$ cat config.mk
export PLATFORM = asap7
export DESIGN_NAME = hazard_ctrl
export DESIGN_NICKNAME = d
export VERILOG_FILES = /design/src/rtl/hazard_pkg.sv /design/src/rtl/md_busy_counter.sv /design/src/rtl/hazard_ctrl.sv
export SDC_FILE = /design/constraint.sdc
export NUM_CORES = 1
export LEC_CHECK = 0
export BUFFER_PORTS_ARGS = -buffer_cell BUFx2_ASAP7_75t_R
export CAP_MARGIN = 40
export CORE_MARGIN = 1
export CORE_UTILIZATION = 55
export CORNER = BC
export CTS_BUF_LIST = BUFx4_ASAP7_75t_R BUFx8_ASAP7_75t_R BUFx16f_ASAP7_75t_R
export DETAILED_ROUTE_END_ITERATION = 12
export PLACE_DENSITY = 0.79
export SETUP_SLACK_MARGIN = 30.0
export SYNTH_ARGS = -nofsm -noshare
export SYNTH_HDL_FRONTEND = slang
export SYNTH_SLANG_ARGS = --single-unit
$ cat constraint.sdc
# times in ps, capacitances in fF
create_clock -name clk -period 390 [get_ports clk]
set_input_delay 0 -clock clk [delete_from_list [all_inputs] [get_ports clk]]
set_output_delay 0 -clock clk [all_outputs]
set_load 2 [all_outputs]
$ cat src/rtl/hazard_pkg.sv
// Shared types, encodings and helpers for the pipeline hazard controller.
package hazard_pkg;

  localparam int unsigned HZ_ADDR_W = 5;
  localparam int unsigned HZ_TIME_W = 2;

  // Tuse value meaning the operand is not read at all.
  localparam logic [HZ_TIME_W-1:0] TUSE_NONE = '1;

  // Forward select encoding for "take the operand from the register file".
  localparam int unsigned FWD_GRF = 0;

  // One in-flight writer tracked after D.
  typedef struct packed {
    logic                 valid;
    logic [HZ_ADDR_W-1:0] addr;
    logic                 we;
    logic [HZ_TIME_W-1:0] rem;
  } sb_entry_t;

  // Decrement that floors at zero so remaining time never wraps.
  function automatic logic [HZ_TIME_W-1:0] sat_dec(input logic [HZ_TIME_W-1:0] v);
    return (v == '0) ? '0 : v - HZ_TIME_W'(1);
  endfunction

endpackage

$ cat src/rtl/md_busy_counter.sv
// Mult/div unit busy tracker: loads a latency on start, counts down to zero.
module md_busy_counter
  import hazard_pkg::*;
#(
  parameter int unsigned MULT_CYC = 5,
  parameter int unsigned DIV_CYC  = 10
) (
  input  logic clk,
  input  logic rst_n,
  input  logic load,
  input  logic is_div,
  output logic busy
);

  localparam int unsigned CNT_MAX = (DIV_CYC > MULT_CYC) ? DIV_CYC : MULT_CYC;
  localparam int unsigned CNT_W   = $clog2(CNT_MAX + 1);

  logic [CNT_W-1:0] cnt_d, cnt_q;

  // Next count: reload on start, otherwise count down and hold at zero.
  always_comb begin
    cnt_d = cnt_q;
    if (load) begin
      cnt_d = is_div ? CNT_W'(DIV_CYC) : CNT_W'(MULT_CYC);
    end else if (cnt_q != '0) begin
      cnt_d = cnt_q - CNT_W'(1);
    end
  end

  // Counter register.
  always_ff @(posedge clk or negedge rst_n) begin
    if (!rst_n) cnt_q <= '0;
    else        cnt_q <= cnt_d;
  end

  assign busy = (cnt_q != '0);

endmodule

$ cat src/rtl/hazard_ctrl.sv
// D-stage stall and operand-forwarding controller for the five-stage pipeline.
module hazard_ctrl
  import hazard_pkg::*;
#(
  parameter int unsigned ADDR_W   = HZ_ADDR_W,
  parameter int unsigned NSTAGE   = 3,
  parameter int unsigned TIME_W   = HZ_TIME_W,
  parameter int unsigned MULT_CYC = 5,
  parameter int unsigned DIV_CYC  = 10
) (
  input  logic                             clk,
  input  logic                             rst_n,
  input  logic                             flush,
  input  logic                             d_valid,
  input  logic [ADDR_W-1:0]                d_addr,
  input  logic                             d_grfwe,
  input  logic [TIME_W-1:0]                d_tnew,
  input  logic [ADDR_W-1:0]                d_rs,
  input  logic [ADDR_W-1:0]                d_rt,
  input  logic [TIME_W-1:0]                d_tuse_rs,
  input  logic [TIME_W-1:0]                d_tuse_rt,
  input  logic                             d_md_instr,
  input  logic                             d_md_start,
  input  logic                             d_md_is_div,
  output logic                             stall,
  output logic [$clog2(NSTAGE+1)-1:0]      fwd_rs_sel,
  output logic [$clog2(NSTAGE+1)-1:0]      fwd_rt_sel,
  output logic                             md_busy
);

  localparam int unsigned FWD_W = $clog2(NSTAGE + 1);

  // Entry 0 is E, higher indices are older stages.
  sb_entry_t sb_q [NSTAGE];
  sb_entry_t sb_d [NSTAGE];

  logic [NSTAGE-1:0]  live;
  logic               rs_hit, rt_hit;
  logic [TIME_W-1:0]  rs_rem, rt_rem;
  int                 rs_idx, rt_idx;
  logic               stall_rs, stall_rt;
  logic               issue;

  // An entry can only be a forwarding source if it really writes a non-zero register.
  always_comb begin
    for (int k = 0; k < NSTAGE; k++) begin
      live[k] = sb_q[k].valid & sb_q[k].we & (sb_q[k].addr != '0);
    end
  end

  // Youngest-match priority encoders: scan oldest to youngest so the lowest index wins.
  always_comb begin
    rs_hit = 1'b0;
    rs_rem = '0;
    rs_idx = 0;
    rt_hit = 1'b0;
    rt_rem = '0;
    rt_idx = 0;
    for (int k = NSTAGE - 1; k >= 0; k--) begin
      if (live[k] && (sb_q[k].addr == d_rs)) begin
        rs_hit = 1'b1;
        rs_rem = sb_q[k].rem;
        rs_idx = k;
      end
      if (live[k] && (sb_q[k].addr == d_rt)) begin
        rt_hit = 1'b1;
        rt_rem = sb_q[k].rem;
        rt_idx = k;
      end
    end
  end

  // Stall when a matched producer is still too far from ready, or the MD unit is busy.
  always_comb begin
    stall_rs   = rs_hit && (d_tuse_rs != TUSE_NONE) && (rs_rem > d_tuse_rs);
    stall_rt   = rt_hit && (d_tuse_rt != TUSE_NONE) && (rt_rem > d_tuse_rt);
    stall      = d_valid & (stall_rs | stall_rt | (d_md_instr & md_busy));
    issue      = d_valid & ~stall;
    fwd_rs_sel = (rs_hit && (rs_rem == '0)) ? FWD_W'(rs_idx + 1) : FWD_W'(FWD_GRF);
    fwd_rt_sel = (rt_hit && (rt_rem == '0)) ? FWD_W'(rt_idx + 1) : FWD_W'(FWD_GRF);
  end

  // Scoreboard next state: issue or bubble into E, age everything else; flush clears all.
  always_comb begin
    for (int k = 0; k < NSTAGE; k++) begin
      sb_d[k] = '0;
    end
    if (!flush) begin
      if (issue) begin
        sb_d[0].valid = 1'b1;
        sb_d[0].addr  = d_addr;
        sb_d[0].we    = d_grfwe;
        sb_d[0].rem   = sat_dec(d_tnew);
      end
      for (int k = 1; k < NSTAGE; k++) begin
        sb_d[k]     = sb_q[k-1];
        sb_d[k].rem = sat_dec(sb_q[k-1].rem);
      end
    end
  end

  // Scoreboard registers; shift happens regardless of stall.
  always_ff @(posedge clk or negedge rst_n) begin
    if (!rst_n) begin
      for (int k = 0; k < NSTAGE; k++) begin
        sb_q[k] <= '0;
      end
    end else begin
      sb_q <= sb_d;
    end
  end

  // Mult/div busy tracking; a reload can only happen once the unit is idle.
  md_busy_counter #(
    .MULT_CYC (MULT_CYC),
    .DIV_CYC  (DIV_CYC)
  ) u_md_busy (
    .clk    (clk),
    .rst_n  (rst_n),
    .load   (issue & d_md_start),
    .is_div (d_md_is_div),
    .busy   (md_busy)
  );

endmodule
$ cat asap7_excerpts/config.mk
# Excerpt of asap7/config.mk
# A value set with ?= is a default, which the design's own settings replace.
export DONT_USE_CELLS          = *x1p*_ASAP7* *xp*_ASAP7*
export DONT_USE_CELLS          += SDF* ICG*
export PLACE_DENSITY ?= 0.60
export MIN_ROUTING_LAYER       ?= M2
export MIN_CLK_ROUTING_LAYER   ?= M4
export MAX_ROUTING_LAYER       ?= M7
$ cat asap7_excerpts/tech.lef
# Excerpt of asap7/lef/asap7_tech_1x_201209.lef
LAYER M1
  TYPE ROUTING ;
  DIRECTION VERTICAL ;
  PITCH 0.036 ;
  WIDTH 0.018 ;
END M1
LAYER M2
  TYPE ROUTING ;
  DIRECTION HORIZONTAL ;
  WIDTH 0.018 ;
  PITCH 0.045 0.036 ;
END M2
LAYER M3
  TYPE ROUTING ;
  DIRECTION VERTICAL ;
  PITCH 0.036 ;
  WIDTH 0.018 ;
END M3
LAYER M4
  TYPE ROUTING ;
  DIRECTION HORIZONTAL ;
  PITCH 0.048 ;
  WIDTH 0.024 ;
END M4
LAYER M5
  TYPE ROUTING ;
  DIRECTION VERTICAL ;
  PITCH 0.048 ;
  WIDTH 0.024 ;
END M5
LAYER M6
  TYPE ROUTING ;
  DIRECTION HORIZONTAL ;
  PITCH 0.064 ;
  WIDTH 0.032 ;
END M6
LAYER M7
  TYPE ROUTING ;
  DIRECTION VERTICAL ;
  PITCH 0.064 ;
  WIDTH 0.032 ;
  TYPE ROUTING ;
  DIRECTION VERTICAL ;
END M7
# Excerpt of asap7/lef/asap7sc7p5t_28_R_1x_220121a.lef
SITE asap7sc7p5t
  CLASS CORE ;
  SIZE 0.054 BY 0.270 ;
END asap7sc7p5t
$ cat asap7_excerpts/setRC.tcl
# Excerpt of asap7/setRC.tcl
# Resistance in kohm and capacitance in fF, per um of wire. Final timing uses extracted values instead.
set_layer_rc -layer M2 -resistance 4.62311E-02 -capacitance 1.84542E-01
set_layer_rc -layer M3 -resistance 3.63251E-02 -capacitance 1.53955E-01
set_layer_rc -layer M4 -resistance 2.03083E-02 -capacitance 1.89434E-01
set_layer_rc -layer M5 -resistance 1.93005E-02 -capacitance 1.71593E-01
set_layer_rc -layer M6 -resistance 1.18619E-02 -capacitance 1.76146E-01
set_layer_rc -layer M7 -resistance 1.25311E-02 -capacitance 1.47030E-01
set_wire_rc -signal -resistance 3.23151E-02 -capacitance 1.73323E-01
set_wire_rc -clock -resistance 5.13971E-02 -capacitance 1.44549E-01
$ cat asap7_excerpts/cells.lib
/* An excerpt, not the whole library; the values are those that the flow read. Cells: for some kinds
   of gate, the type with the most instances after synthesis of run 1. Some cells of the worst setup
   path after layout of run 1 are included. Some of that path's arcs have their delay table, in
   full. Units and nominal conditions, the same in each file, are given once. Other cells,
   attributes and tables are omitted. */
/* asap7/lib/NLDM/asap7sc7p5t_INVBUF_RVT_FF_nldm_220122.lib.gz */
library (asap7sc7p5t_INVBUF_RVT_FF_nldm_211120) {
  delay_model : table_lookup;
  capacitive_load_unit (1,ff);
  leakage_power_unit : "1pW";
  time_unit : "1ps";
  voltage_unit : "1V";
  input_threshold_pct_fall : 50;
  input_threshold_pct_rise : 50;
  nom_temperature : 0;
  nom_voltage : 0.77;
  output_threshold_pct_fall : 50;
  output_threshold_pct_rise : 50;
  slew_lower_threshold_pct_fall : 10;
  slew_lower_threshold_pct_rise : 10;
  slew_upper_threshold_pct_fall : 90;
  slew_upper_threshold_pct_rise : 90;
  operating_conditions (PVT_0P77V_0C) {
    process : 1;
    temperature : 0;
    voltage : 0.77;
  }
  lu_table_template (delay_template_7x7_x1) {
    variable_1 : input_net_transition;
    variable_2 : total_output_net_capacitance;
  }
  cell (BUFx2_ASAP7_75t_R) {
    area : 0.0729;
    pin (Y) {
      direction : output;
      function : "A";
      max_capacitance : 92.16;
      timing () {
        related_pin : "A";
        timing_sense : positive_unate;
        timing_type : combinational;
        cell_rise (delay_template_7x7_x1) {
          index_1 ("5, 10, 20, 40, 80, 160, 320");
          index_2 ("1.44, 2.88, 5.76, 11.52, 23.04, 46.08, 92.16");
          values ( \
            "12.833, 15.1458, 19.2469, 27.0069, 42.2618, 72.6543, 133.354", \
            "14.375, 16.6819, 20.7855, 28.5441, 43.7948, 74.1835, 134.892", \
            "17.1077, 19.4002, 23.4934, 31.2509, 46.5124, 76.8973, 137.61", \
            "20.8177, 23.184, 27.2907, 35.1222, 50.3904, 80.7705, 141.482", \
            "25.6039, 28.1015, 32.3042, 40.0777, 55.4388, 85.8452, 146.558", \
            "31.6728, 34.398, 38.8072, 46.5747, 61.8341, 92.0182, 152.527", \
            "38.4882, 41.6179, 46.4592, 54.3858, 69.8277, 100.137, 160.306" \
          );
        }
      }
    }
    pin (A) {
      direction : input;
      capacitance : 0.577042;
      rise_capacitance : 0.577042;
      fall_capacitance : 0.576706;
    }
  }
  cell (INVx1_ASAP7_75t_R) {
    area : 0.04374;
    leakage_power () {
      value : 32.6162;
    }
    pin (Y) {
      direction : output;
      function : "!A";
      max_capacitance : 46.08;
    }
    pin (A) {
      direction : input;
      capacitance : 0.683716;
      rise_capacitance : 0.683678;
      fall_capacitance : 0.683716;
    }
  }
}
/* asap7/lib/NLDM/asap7sc7p5t_OA_RVT_FF_nldm_211120.lib.gz */
library (asap7sc7p5t_OA_RVT_FF_nldm_211120) {
  lu_table_template (delay_template_7x7_x1) {
    variable_1 : input_net_transition;
    variable_2 : total_output_net_capacitance;
  }
  cell (OA211x2_ASAP7_75t_R) {
    area : 0.11664;
    pin (Y) {
      direction : output;
      function : "(A1 * B * C) + (A2 * B * C)";
      max_capacitance : 92.16;
      timing () {
        related_pin : "A1";
        timing_sense : positive_unate;
        timing_type : combinational;
        cell_rise (delay_template_7x7_x1) {
          index_1 ("5, 10, 20, 40, 80, 160, 320");
          index_2 ("1.44, 2.88, 5.76, 11.52, 23.04, 46.08, 92.16");
          values ( \
            "19.359, 22.2435, 27.0076, 35.3296, 50.8627, 81.2559, 141.809", \
            "20.7787, 23.5675, 28.3545, 36.6793, 52.2151, 82.6145, 143.169", \
            "23.5121, 26.3686, 31.1376, 39.4683, 55.003, 85.4034, 145.958", \
            "28.0014, 30.8976, 35.7234, 44.0786, 59.5893, 89.9978, 150.557", \
            "33.9644, 36.8678, 41.6748, 50.0743, 65.5818, 96.2303, 156.845", \
            "41.4382, 44.5349, 49.4355, 57.8493, 73.4317, 103.985, 165.014", \
            "50.4811, 53.9209, 59.2136, 67.7377, 83.2293, 113.633, 174.25" \
          );
        }
      }
    }
    pin (A1) {
      direction : input;
      capacitance : 0.541166;
      rise_capacitance : 0.536639;
      fall_capacitance : 0.541166;
    }
    pin (A2) {
      direction : input;
      capacitance : 0.570419;
      rise_capacitance : 0.570067;
      fall_capacitance : 0.570419;
    }
    pin (B) {
      direction : input;
      capacitance : 0.437017;
      rise_capacitance : 0.437017;
      fall_capacitance : 0.430291;
    }
    pin (C) {
      direction : input;
      capacitance : 0.447261;
      rise_capacitance : 0.447261;
      fall_capacitance : 0.439142;
    }
  }
}
/* asap7/lib/NLDM/asap7sc7p5t_SIMPLE_RVT_FF_nldm_211120.lib.gz */
library (asap7sc7p5t_SIMPLE_RVT_FF_nldm_250407) {
  lu_table_template (delay_template_7x7) {
    variable_1 : input_net_transition;
    variable_2 : total_output_net_capacitance;
  }
  cell (AND3x1_ASAP7_75t_R) {
    area : 0.08748;
    cell_leakage_power : 64.4823;
    leakage_power () {
      value : 64.4823;
    }
    pin (Y) {
      direction : output;
      function : "(A * B * C)";
      max_capacitance : 46.08;
    }
    pin (A) {
      direction : input;
      capacitance : 0.653322;
      rise_capacitance : 0.652422;
      fall_capacitance : 0.653322;
    }
    pin (B) {
      direction : input;
      capacitance : 0.612447;
      rise_capacitance : 0.612447;
      fall_capacitance : 0.601276;
    }
    pin (C) {
      direction : input;
      capacitance : 0.645417;
      rise_capacitance : 0.645417;
      fall_capacitance : 0.633478;
    }
  }
  cell (AND4x2_ASAP7_75t_R) {
    area : 0.11664;
    pin (Y) {
      direction : output;
      function : "(A * B * C * D)";
      max_capacitance : 92.16;
      timing () {
        related_pin : "D";
        timing_sense : positive_unate;
        timing_type : combinational;
        cell_rise (delay_template_7x7) {
          index_1 ("5, 10, 20, 40, 80, 160, 320");
          index_2 ("1.44, 2.88, 5.76, 11.52, 23.04, 46.08, 92.16");
          values ( \
            "26.2911, 29.5639, 34.8911, 43.8691, 59.9227, 90.6575, 151.53", \
            "26.9154, 30.1883, 35.5136, 44.4924, 60.5628, 91.2817, 152.157", \
            "27.9629, 31.232, 36.5554, 45.5351, 61.5901, 92.335, 153.21", \
            "29.6108, 32.9151, 38.2894, 47.305, 63.3881, 94.1326, 155.008", \
            "32.0571, 35.4309, 40.8816, 50.0111, 66.2536, 97.086, 157.957", \
            "35.8941, 39.4073, 45.0193, 54.3003, 70.6581, 101.598, 162.665", \
            "41.4636, 45.2412, 51.2216, 61.0194, 77.6487, 108.914, 169.961" \
          );
        }
      }
    }
    pin (A) {
      direction : input;
      capacitance : 0.656848;
      rise_capacitance : 0.655768;
      fall_capacitance : 0.656848;
    }
    pin (B) {
      direction : input;
      capacitance : 0.613642;
      rise_capacitance : 0.613642;
      fall_capacitance : 0.602716;
    }
    pin (C) {
      direction : input;
      capacitance : 0.611367;
      rise_capacitance : 0.611367;
      fall_capacitance : 0.600087;
    }
    pin (D) {
      direction : input;
      capacitance : 0.629098;
      rise_capacitance : 0.629098;
      fall_capacitance : 0.616871;
    }
  }
  cell (NOR2x1_ASAP7_75t_R) {
    area : 0.08748;
    cell_leakage_power : 45.8729;
    leakage_power () {
      value : 45.8729;
    }
    pin (Y) {
      direction : output;
      function : "(!A * !B)";
      max_capacitance : 46.08;
    }
    pin (A) {
      direction : input;
      capacitance : 1.08944;
      rise_capacitance : 1.05275;
      fall_capacitance : 1.08944;
    }
    pin (B) {
      direction : input;
      capacitance : 1.10419;
      rise_capacitance : 1.10419;
      fall_capacitance : 1.10223;
    }
  }
  cell (XNOR2x2_ASAP7_75t_R) {
    area : 0.16038;
    cell_leakage_power : 154.365;
    leakage_power () {
      value : 154.365;
    }
    pin (Y) {
      direction : output;
      function : "(A * B) + (!A * !B)";
      max_capacitance : 92.16;
    }
    pin (A) {
      direction : input;
      capacitance : 1.08224;
      rise_capacitance : 1.07583;
      fall_capacitance : 1.08224;
    }
    pin (B) {
      direction : input;
      capacitance : 1.01434;
      rise_capacitance : 1.01434;
      fall_capacitance : 0.918217;
    }
  }
}
/* asap7/lib/NLDM/asap7sc7p5t_SEQ_RVT_FF_nldm_220123.lib */
library (asap7sc7p5t_SEQ_RVT_FF_nldm_220123) {
  cell (DFFASRHQNx1_ASAP7_75t_R) {
    area : 0.37908;
    leakage_power () {
      value : 190.671;
    }
    pin (QN) {
      direction : output;
      function : "IQN";
      max_capacitance : 46.08;
    }
    pin (CLK) {
      direction : input;
      capacitance : 0.503152;
      rise_capacitance : 0.503152;
      fall_capacitance : 0.502958;
    }
    pin (D) {
      direction : input;
      capacitance : 0.623429;
      rise_capacitance : 0.623429;
      fall_capacitance : 0.620511;
    }
    pin (RESETN) {
      direction : input;
      capacitance : 0.802909;
      rise_capacitance : 0.802909;
      fall_capacitance : 0.800303;
    }
    pin (SETN) {
      direction : input;
      capacitance : 1.16446;
      rise_capacitance : 1.16211;
      fall_capacitance : 1.16446;
    }
    ff (IQN,IQNN) {
      clear : "!SETN";
      clocked_on : "CLK";
      next_state : "!D";
      preset : "!RESETN";
    }
  }
}
======== After elaboration in Yosys (flattened, before gate mapping) ========
Cells that the tools add are included.
operators by class
  $add $sub $neg .......................... 6
  $lt $le $gt $ge ......................... 2
  eq/ne operators ......................... 8
  multiplexer cells ....................... 28
  bitwise logic cells ..................... 13
  reduce and logical (&&, ||, !) cells .... 22
operator list
  cell                                                                number
  2-bit 2-to-1 mux                                                    17
  5-bit == test                                                       6
  27-bit 2-to-1 mux                                                   1
  5-bit nonzero test                                                  3
  1-bit logical AND                                                   12
  4-bit 2-to-1 mux                                                    3
  1-bit AND                                                           10
  2-bit logical NOT                                                   5
  9-bit 2-to-1 mux                                                    1
  1-bit 2-to-1 mux                                                    6
  2-bit by 1-bit subtractor with 2-bit output, second input constant  3
  2-bit adder, second input constant                                  2
  2-bit greater-than comparator                                       2
  2-bit inequality test, second input constant                        2
  4-bit nonzero test                                                  1
  4-bit by 1-bit subtractor with 4-bit output, second input constant  1
  1-bit OR                                                            2
  2-bit nonzero test                                                  1
  1-bit NOT                                                           1
storage, ports and cells
  register bits after elaboration ......... 31
  bits of input ports ..................... 29
  output and inout bits ................... 6
  word-level logic and storage cells ...... 92

======== Logic depth before layout (Yosys ltp) ========
Gate-level depths: netlist of run 1.
  depth in word-level cells ............... 15
  gate-level depth with buffers ........... 9
  depth with buffers taken out ............ 8

======== By module ========
A second synthesis of run 1 with hierarchy kept.
unflattened totals
  cells, all modules ...................... 191
  area, all modules ....................... 29.729 µm²
modules (own cells, without submodules)
  module           times used  cells each  area an instance (µm²)  sequential area each (µm²)
  hazard_ctrl      1           168         26.419                  10.235
  md_busy_counter  1           23          3.310                   1.516

======== Worst setup path before layout of run 1 ========
Ideal clock, no wire load.
  path type ............................... register -> register
  start ................................... register sb_q[14] in the netlist's numbering
  end ..................................... register sb_q[18] in the netlist's numbering
  library setup time ...................... 14.8 ps
  data arrival time ....................... 256.3 ps
  required time ........................... 375.2 ps
  slack ................................... 118.9 ps
  stages on the path, launching flop included .. 10
  buffers on the path ..................... 1
  clock period less this slack ............ 271.1 ps
  path through ............................ DFFASRHQNx1 -> XOR2x2 -> AND4x2 -> AND2x4 -> OA211x2 -> OR3x1 -> AND4x2 -> AND4x1 -> BUFx6f -> AND3x2
RTL lines
  element                           RTL line            text
  start: declaration                hazard_ctrl.sv:34   sb_entry_t sb_q [NSTAGE];
  start signal: indexed assignment  hazard_ctrl.sv:106  sb_q[k] <= '0;
  start signal: assignment          hazard_ctrl.sv:109  sb_q <= sb_d;

======== The excerpt's cells in the synthesized netlist of run 1 ========
cells by type
  cell                           number  area (µm²)
  DFFASRHQNx1                    31      11.751
  NOR2x1                         19      1.662
  XNOR2x2                        14      2.245
  INVx1                          11      0.481
  AND3x1                         9       0.787
  OA211x2                        5       0.583
  AND4x2                         3       0.350
  BUFx2                          2       0.146
  types not in the excerpt (21)  91      10.833
  total                          185     28.839

======== Cell delays on the worst setup path of the routed design of run 1 ========
Loads are pin plus wire capacitance. Wire resistance can move a delay away from a plain table lookup.
launch
  path type ............................... register -> register
  launch clock arrival .................... 39.0 ps
arc by arc
  cell         timing arc  edge in and out  wire delay to the input (ps)  input transition (ps)  fanout  load capacitance (fF)  cell delay (ps)
  DFFASRHQNx1  CLK->QN     rise->fall       0.0                           13.6                   4       4.72                   55.2
  XOR2x2       B->Y        fall->rise       0.5                           37.9                   1       0.76                   31.1
  AND4x2       C->Y        rise->rise       0.1                           7.4                    3       4.05                   31.6
  AND2x4       B->Y        rise->rise       0.2                           20.5                   4       2.61                   17.9
  OA211x2      A1->Y       rise->rise       0.1                           8.3                    3       2.12                   21.6
  OR3x1        B->Y        rise->rise       0.2                           12.4                   1       0.78                   12.6
  AND4x2       D->Y        rise->rise       0.1                           7.5                    5       4.70                   33.0
  AND4x1       D->Y        rise->rise       0.6                           22.9                   9       9.59                   48.7
  AND3x2       C->Y        rise->rise       1.4                           65.5                   1       0.77                   25.4
  BUFx2        A->Y        rise->rise       0.1                           8.9                    1       0.71                   12.9
at the end point
  data arrival time ....................... 332.4 ps
  required time ........................... 416.6 ps
  slack ................................... 84.3 ps

==> summary.md, run 1 <==
| Metric | Value |
|---|---|
| Status | `finished, final reports clean` |
| Final Skew | `1.97 ps` |
| Antenna Violating Nets Remaining | `0` |
| #FFs+latches synth | `31` |
| FFs w/ async S/R, synth | `100%` |
| Avg Inst Size Synth | `0.156 µm²` |
| Routed Wire Length | `around 540 µm` |
| Final setup fails | `0` |
| Initial core utilization | `57.2%` |
| CP Class | `reg -> reg` |
| Number of port buffers | `34` |
| Leading register cell type out of synthesis | `DFFASRHQNx1` |
| Peak VDD IR | `1.61 mV` |
| Synth top area share | `about two fifths` |
| Register area share after synthesis | `40.7%` |
| Critical path's top delay family | `simple AND/OR/NAND/NOR gates` |
| Vias per inst | `~6.1` |
| Residual DRC | `0` |
| Slew headroom | `69.2%` |
| Grt total ovfl | `0` |
| Num rows | `26` |
| Pre-CTS setup slack | `99.8 ps` |
| Flop pwr share | `between 30% and 40%` |
| Final net count | `between 300 and 400` |
| Pint | `0.187 mW` |
| Die Y | `9.24 µm` |
| CP Max Fanout | `9` |
| Worst Reg-to-Reg Cells | `9` |
| Antenna diodes | `0` |
| Minimum clock period | `a little over 300 ps` |
| Crit-path cells | `XOR2x2, AND4x2, AND2x4, OA211x2, OR3x1, AND4x2, AND4x1, AND3x2, BUFx2` |
| First-pass GRT wire length | `908 µm` |
| Placed cell area | `~34 µm²` |
| CTS buffer count | `5` |
| Cell taking the most area after synthesis | `DFFASRHQNx1` |
| Period utilization | `78.4%` |
| Fraction of layout cells with a size suffix above 1 | `46.7%` |
| CORE AREA | `just over 50 µm²` |
| Fin area | `roughly 37 µm²` |
| Die Area | `85.4 µm²` |
| Most area-consuming cells after synthesis | `DFFASRHQNx1 (41%), XNOR2x2 (7.8%), XOR2x2 (7.8%), NOR2x1 (5.8%), AND2x4 (3.5%)` |
| Placed wire-length estimate | `415 µm` |
| Fmax | `3270 MHz` |
| Clock latency on the worst-skew pair | `39 ps` |
| CP Capture Type | `register` |
| Pwr dens | `7540 mW/mm²` |
| Layout Cells excl Fill | `~340` |
| Post-Route Setup TNS | `0 ps` |
| Leak pwr | `between 15 and 20 nW` |
| Clock-pin slew on the worst setup and hold paths | `14 ps` |
| DIE WIDTH | `9.24 µm` |
| Crit start category | `register` |
| Placed cell count | `298` |
| Slew at the pin with the worst max-slew slack | `98.6 ps` |
| Crit path top cell by count | `AND4x2` |
| Vias | `between 2,000 and 2,500` |
| RSZ-0062 raised after global routing | `false` |
| WL M4 | `between 50 and 60 µm` |
| CTS Buffer Depth | `2` |
| Post-CTS Setup Inserts | `0` |
| Hold Crit Class | `in -> reg` |
| Synth Instances | `185` |
| Max Cap Viol | `0` |
| CP max stage delay | `55 ps` |
| Area growth syn-to-layout | `28.4%` |
| Vias in the first global route | `2,027` |
| CP max-delay cell | `DFFASRHQNx1` |
| Clock Power Share | `26.1%` |
| CP bufs+invs | `1` |
| Number of stages on the worst setup path | `9` |
| Tot GR Track Use | `8.30%` |
| Setup ws final | `approximately 84 ps` |
| Pin count of the biggest net entering global routing | `32` |
| Clock sink total | `31` |
| Initial DRT Pass Iterations | `3` |
| H-tree depth | `2` |
| Synthesized area | `28.8 µm²` |
| Power share of the combinational group | `a little over a third` |
| Average wire per cell in the routed design | `1.60 µm` |
| Sw Ratio | `about a third` |
| # IOs | `35` |
| Max Slew Vio Count | `0` |
| Warnings from Yosys | `1` |
| Hold depth | `3` |
| Yosys cell types | `29` |
| Worst EP arrival | `332 ps` |
| CTS tree | `done` |
| Final Wtd Congestion | `0.525` |
| CTS Root Cell | `BUFx4` |
| Endpoints failing hold | `0` |
| DRT iter0 DRCs | `6` |
| WL M2 | `187 µm` |
| Switching Power | `0.0923 mW` |
| M3 wire length | `approximately 280 µm` |
| Req. time, crit path | `417 ps` |
final cells by class:
class | instances | area, µm²
clock buffers | 6 | 0.612
fillers | 266 | 13.4
inverters | 11 | 0.481
multi-input cells | 139 | 16.3
flip-flops and latches | 31 | 11.8
well taps | 52 | 1.52
tie cells | 31 | 1.36
repair buffers | 69 | 5.03
layer usage:
metal | track usage [%] | part of all wire [%]
M7 | 0 | 0
M5 | 2.91 | 4.4
M3 | 17.2 | 51
M4 | 2.31 | 10
M6 | 0 | 0
M2 | 17.9 | 35
per-stage QoR:
stage	utilization (%)	total power [mW]	hold slack, ps
floorplan	-	0.181	-16.9
global placement	67.1	0.199	12.6
detailed placement	67.1	0.199	12.9
CTS	73.4	0.279	2.24
global route	73.4	0.287	4.00
finish	73.4	0.279	3.97
Yosys cell counts (2+ instances only):
library cell  number
DFFASRHQNx1       31
NOR2x1            19
XNOR2x2           14
XOR2x2            14
INVx1             11
AND3x1             9
AO21x1             8
NAND2x1            8
OR3x1              8
AND2x4             7
AND2x2             6
AND4x1             6
NOR3x1             6
AND5x1             5
OA211x2            5
AND4x2             3
OA21x2             3
OR2x2              3
OR5x1              3
XNOR2x1            3
AND3x2             2
AOI21x1            2
BUFx2              2
NAND3x1            2
power by group through the flow:
stage	registers, mW	logic, mW	clock network, mW
floorplan	0.105	0.0761	0
CTS	0.104	0.101	0.0733
global route	0.105	0.106	0.0760
detailed placement	0.106	0.0932	0
global placement	0.106	0.0932	0
finish	0.104	0.102	0.0728
logic make-up (layout without fill, tap and decap cells):
kind of cell    Yosys count  in the layout  synth area share [%]
simple gates             88             88                  31.7
xor+xnor                 31             31                  17.4
flops                    31             31                  40.7
compound gates           20             20                  7.33
buf+inv                  14             86                  2.68
other cells               1             31                 0.152
registers in the layout, summed over array words and instances, names as in the netlist:
register and flops:
u_md_busy.cnt_q 4, sb_q 27
path summary, 6_finish.rpt:
kind	startpoint	end	slack, ps
min reg2reg	sb_q[26]	sb_q[17]	41
max reg2reg	sb_q[14]	sb_q[18]	84
min	flush	sb_q[17]	4
min in group asynchronous	rst_n	sb_q[22]	9
max in group asynchronous	rst_n	u_md_busy.cnt_q[3]	358
max	sb_q[14]	sb_q[18]	84
placed cells by master (no fill, tap or decap), types with 3 or more instances in the layout:
cell type / n
AND2x2: 6
NOR3x1: 6
AO21x1: 8
XNOR2x2: 14
AND4x1: 6
BUFx2: 69
INVx1: 11
DFFASRHQNx1: 31
TIEHIx1: 31
NOR2x1: 19
NAND2x1: 8
AND4x2: 3
AND2x4: 7
BUFx4: 6
OA21x2: 3
XOR2x2: 14
OR5x1: 3
OR2x2: 3
XNOR2x1: 3
AND5x1: 5
OA211x2: 5
OR3x1: 8
AND3x1: 9
worst min-delay path, delay by kind of cell:
family                 cells  cell delay [ps]
buffers and inverters      2               39
AND/OR/NAND/NOR            1               15
what timing repair did:
item                                   4_1_cts  5_1_grt
setup endpoints to repair                    0        0
hold buffers                                35        0
endpoints found under the hold margin       59        0
gates resized for setup                      0        0
Power figures use the tool's default switching activity.
==> inputs of run 2 (changes only) <==
--- a/config.mk
+++ b/config.mk
@@ -8,11 +8,11 @@
 export BUFFER_PORTS_ARGS = -buffer_cell BUFx2_ASAP7_75t_R
 export CAP_MARGIN = 40
 export CORE_MARGIN = 1
-export CORE_UTILIZATION = 55
+export CORE_UTILIZATION = 52
 export CORNER = BC
 export CTS_BUF_LIST = BUFx4_ASAP7_75t_R BUFx8_ASAP7_75t_R BUFx16f_ASAP7_75t_R
 export DETAILED_ROUTE_END_ITERATION = 12
-export PLACE_DENSITY = 0.79
+export PLACE_DENSITY = 0.78
 export SETUP_SLACK_MARGIN = 30.0
 export SYNTH_ARGS = -nofsm -noshare
 export SYNTH_HDL_FRONTEND = slang
==> constraint.sdc (replaced) <==
# times in ps, capacitances in fF
create_clock -name clk -period 270 [get_ports clk]
set_input_delay 0 -clock clk [delete_from_list [all_inputs] [get_ports clk]]
set_output_delay 0 -clock clk [all_outputs]
set_load 2 [all_outputs]
==> run 2 against run 1 <==
The run now ends with negative setup slack unresolved. Cell count rose by 8.6%. Worst hold slack got worse by 2.0 ps. Register-to-register slack got worse by 94 ps. Critical path depth fell by 1. Wire length rose by 5.2%. Global-route usage rose by 0.074 points. Count of clock-buffer cells in the layout rose by 2. Utilization rose by 1.4 points. Non-clock buffer count rose by 25. Die area rose by 4.5%. Via count rose by 5.7%. Critical path type is now reg -> out. Critical endpoint is now stall. Highest routed layer unchanged.
==> summary.md, run 2 (synthesis gave the netlist of run 1 again) <==
| Metric | Value |
|---|---|
| Hold Slack | `1.97 ps (was 3.97 ps)` |
| DRT iter0 DRCs | `58 (was 6)` |
| Clock latency on the worst-skew pair | `40 ps (was 39 ps)` |
| Biggest regs | `sb_q: 27 flops, u_md_busy.cnt_q: 4 flops (unchanged)` |
| Area growth syn-to-layout | `40.0% (was 28.4%)` |
| Final Wtd Congestion | `0.567 (was 0.525)` |
| Commonest non-fill, non-tap cells in the layout | `BUFx2 (61), DFFASRHQNx1 (31), TIEHIx1 (31) (was BUFx2 (69), DFFASRHQNx1 (31), TIEHIx1 (31))` |
| Die Area | `89.2 µm² (was 85.4 µm²)` |
| Filler instances | `276 (was 266)` |
| Minimum clock period | `281 ps` |
| Max Slew Vio Count | `0 (unchanged)` |
| Largest reg by FF count | `sb_q (unchanged)` |
| Crit start category | `register (unchanged)` |
| Req. time, crit path | `270 ps (was 417 ps)` |
| Max Cap Viol | `0 (unchanged)` |
| Final setup fails | `13 (was 0)` |
| Tot GR Track Use | `8.37% (was 8.30%)` |
| CTS Root Cell | `BUFx4 (unchanged)` |
| Failing checks | `negative setup slack` |
| Flop-to-flop setup slack | `-10 ps (was 84 ps)` |
| CP Max Fanout | `4 (was 9)` |
| Worst Reg-to-Reg Cells | `12 (was 9)` |
| Vias per inst | `5.97 (was 6.13)` |
| Vias | `2,196 (was 2,077)` |
| Largest register FFs | `27 (unchanged)` |
| Pin count of the biggest net entering global routing | `32 (unchanged)` |
| Number of port buffers | `34 (unchanged)` |
| CP Capture Type | `output port (was register)` |
| Peak VDD IR | `2.89 mV (was 1.61 mV)` |
| CP Class | `reg -> out (was reg -> reg)` |
| RSZ-0062 raised after global routing | `true (was false)` |
| DIE WIDTH | `9.45 µm (was 9.24 µm)` |
| Leak pwr | `23.9 nW (was 19.5 nW)` |
| Layout Cells excl Fill | `368 (was 339)` |
| Worst EP arrival | `281 ps (was 332 ps)` |
| Critical Path End | `stall (was sb_q[18])` |
| CTS tree | `done (unchanged)` |
| Hold Crit Class | `in -> reg (unchanged)` |
| Period utilization | `104%` |
| Antenna Violating Nets Remaining | `0 (unchanged)` |
| Clock sink total | `31 (unchanged)` |
| Average wire per cell in the routed design | `1.55 µm (was 1.60 µm)` |
| Final Skew | `2.12 ps (was 1.97 ps)` |
| Final net count | `342 (was 317)` |
| Die Y | `9.45 µm (was 9.24 µm)` |
| CORE AREA | `53.9 µm² (was 50.4 µm²)` |
| Routed Wire Length | `570 µm (was 542 µm)` |
| Worst Setup SP | `sb_q[12] (was sb_q[14])` |
| Placed wire-length estimate | `427 µm (was 415 µm)` |
| Fmax | `3550 MHz` |
| Pwr dens | `11,400 mW/mm² (was 7540 mW/mm²)` |
| Worst r2r src | `sb_q[15] (was sb_q[14])` |
| CTS buffer count | `5 (unchanged)` |
| Residual DRC | `0 (unchanged)` |
| Slew at the pin with the worst max-slew slack | `99.6 ps (was 98.6 ps)` |
| Num rows | `27 (was 26)` |
| Grt total ovfl | `0 (unchanged)` |
| CTS Buffer Depth | `2 (unchanged)` |
| Antenna diodes | `0 (unchanged)` |
| End of the worst register-to-register path | `u_md_busy.cnt_q[2] (was sb_q[18])` |
| Most common cell after layout, fill and taps aside | `BUFx2 (unchanged)` |
| Slew headroom | `68.9% (was 69.2%)` |
| # IOs | `35 (unchanged)` |
| H-tree depth | `2 (unchanged)` |
| Initial DRT Pass Iterations | `4 (was 3)` |
| Vias in the first global route | `2,166 (was 2,027)` |
| Initial core utilization | `53.5% (was 57.2%)` |
| Status | `complete, but fails checks (was finished, final reports clean)` |
| Endpoints failing hold | `0 (unchanged)` |
| Fraction of layout cells with a size suffix above 1 | `52.5% (was 46.7%)` |
| Placed cell count | `321 (was 298)` |
| First-pass GRT wire length | `942 µm (was 908 µm)` |
| Clock-pin slew on the worst setup and hold paths | `15 ps (was 14 ps)` |
| Setup ws final | `-11.3 ps (was 84.3 ps)` |
-- run 2: cell count changes in the layout (fill, tap and decap cells not counted), sizes merged --
cell,previous run,this run
BUF,75,102
-- run 2: stage by stage --
stage          setup WS [ps]  area, µm²  TNS (ps)  power (mW)  util (%)
6_report               -11.3       40.4     -77.1       0.461      74.9
5_1_grt                -18.1       40.4      -185       0.476      74.9
4_1_cts                -12.7       40.0     -62.9       0.455      74.1
3_5_place_dp           -4.23       35.9     -19.9       0.296      66.5
3_3_place_gp           -2.72       35.9     -13.8       0.295      66.5
2_1_floorplan          0.754       30.2         0       0.261         -
-- run 2: power by group --
part | internal [mW] | switching (mW) | total (mW)
Sequential | 0.132 | 0.0172 | 0.149
Clock | 0.0859 | 0.0581 | 0.144
Combinational | 0.0985 | 0.0687 | 0.167
Total | 0.317 | 0.144 | 0.461
-- run 2: area by class of cell --
cell class | count | area, µm² | share of cell area, %
Inverter | 11 | 0.481 | 1.19
Multi-Input combinational cell | 139 | 16.7 | 41.3
Tie cell | 31 | 1.36 | 3.36
Tap cell | 54 | 1.57 | 3.90
Sequential cell | 31 | 11.8 | 29.1
Clock buffer | 8 | 0.962 | 2.38
Timing Repair Buffer | 94 | 7.57 | 18.7
-- run 2: worst min path at each step --
stage / to / slack, ps / from / cells after the start
after floorplan: sb_q[0] / -17 / rst_n / 0
after global placement: sb_q[19] / 13 / d_tnew[0] / 2
after detailed placement: sb_q[19] / 13 / d_tnew[0] / 2
after CTS: sb_q[4] / 1 / flush / 3
after global routing: sb_q[4] / 1 / flush / 3
final: sb_q[26] / 2 / d_valid / 4
-- run 2: worst max-delay path, cell delays in order, from the launching register on --
cell and delay [ps]:
DFFASRHQNx1 55, XNOR2x1 20, OR5x1 40, OR3x1 24
OA211x2 28, OR5x1 33, AND2x2 19, AOI21x1 8
BUFx3 14
-- run 2: metal layers --
metal  routed length (µm)  global-route usage [%]
M2                    185                    16.4
M3                    300                    18.7
M4                     61                    2.31
M5                     24                    3.09
M6                      0                       0
M7                      0                       0
-- run 2: timing repair --
| item | CTS | global route |
|---|---|---|
| pin swaps | 18 | 7 |
| setup buffers | 3 | 4 |
| resized for setup | 11 | 2 |
| hold buffers | 32 | 0 |
| hold endpoints to repair | 60 | 0 |
| endpoints found under the setup margin | 18 | 18 |
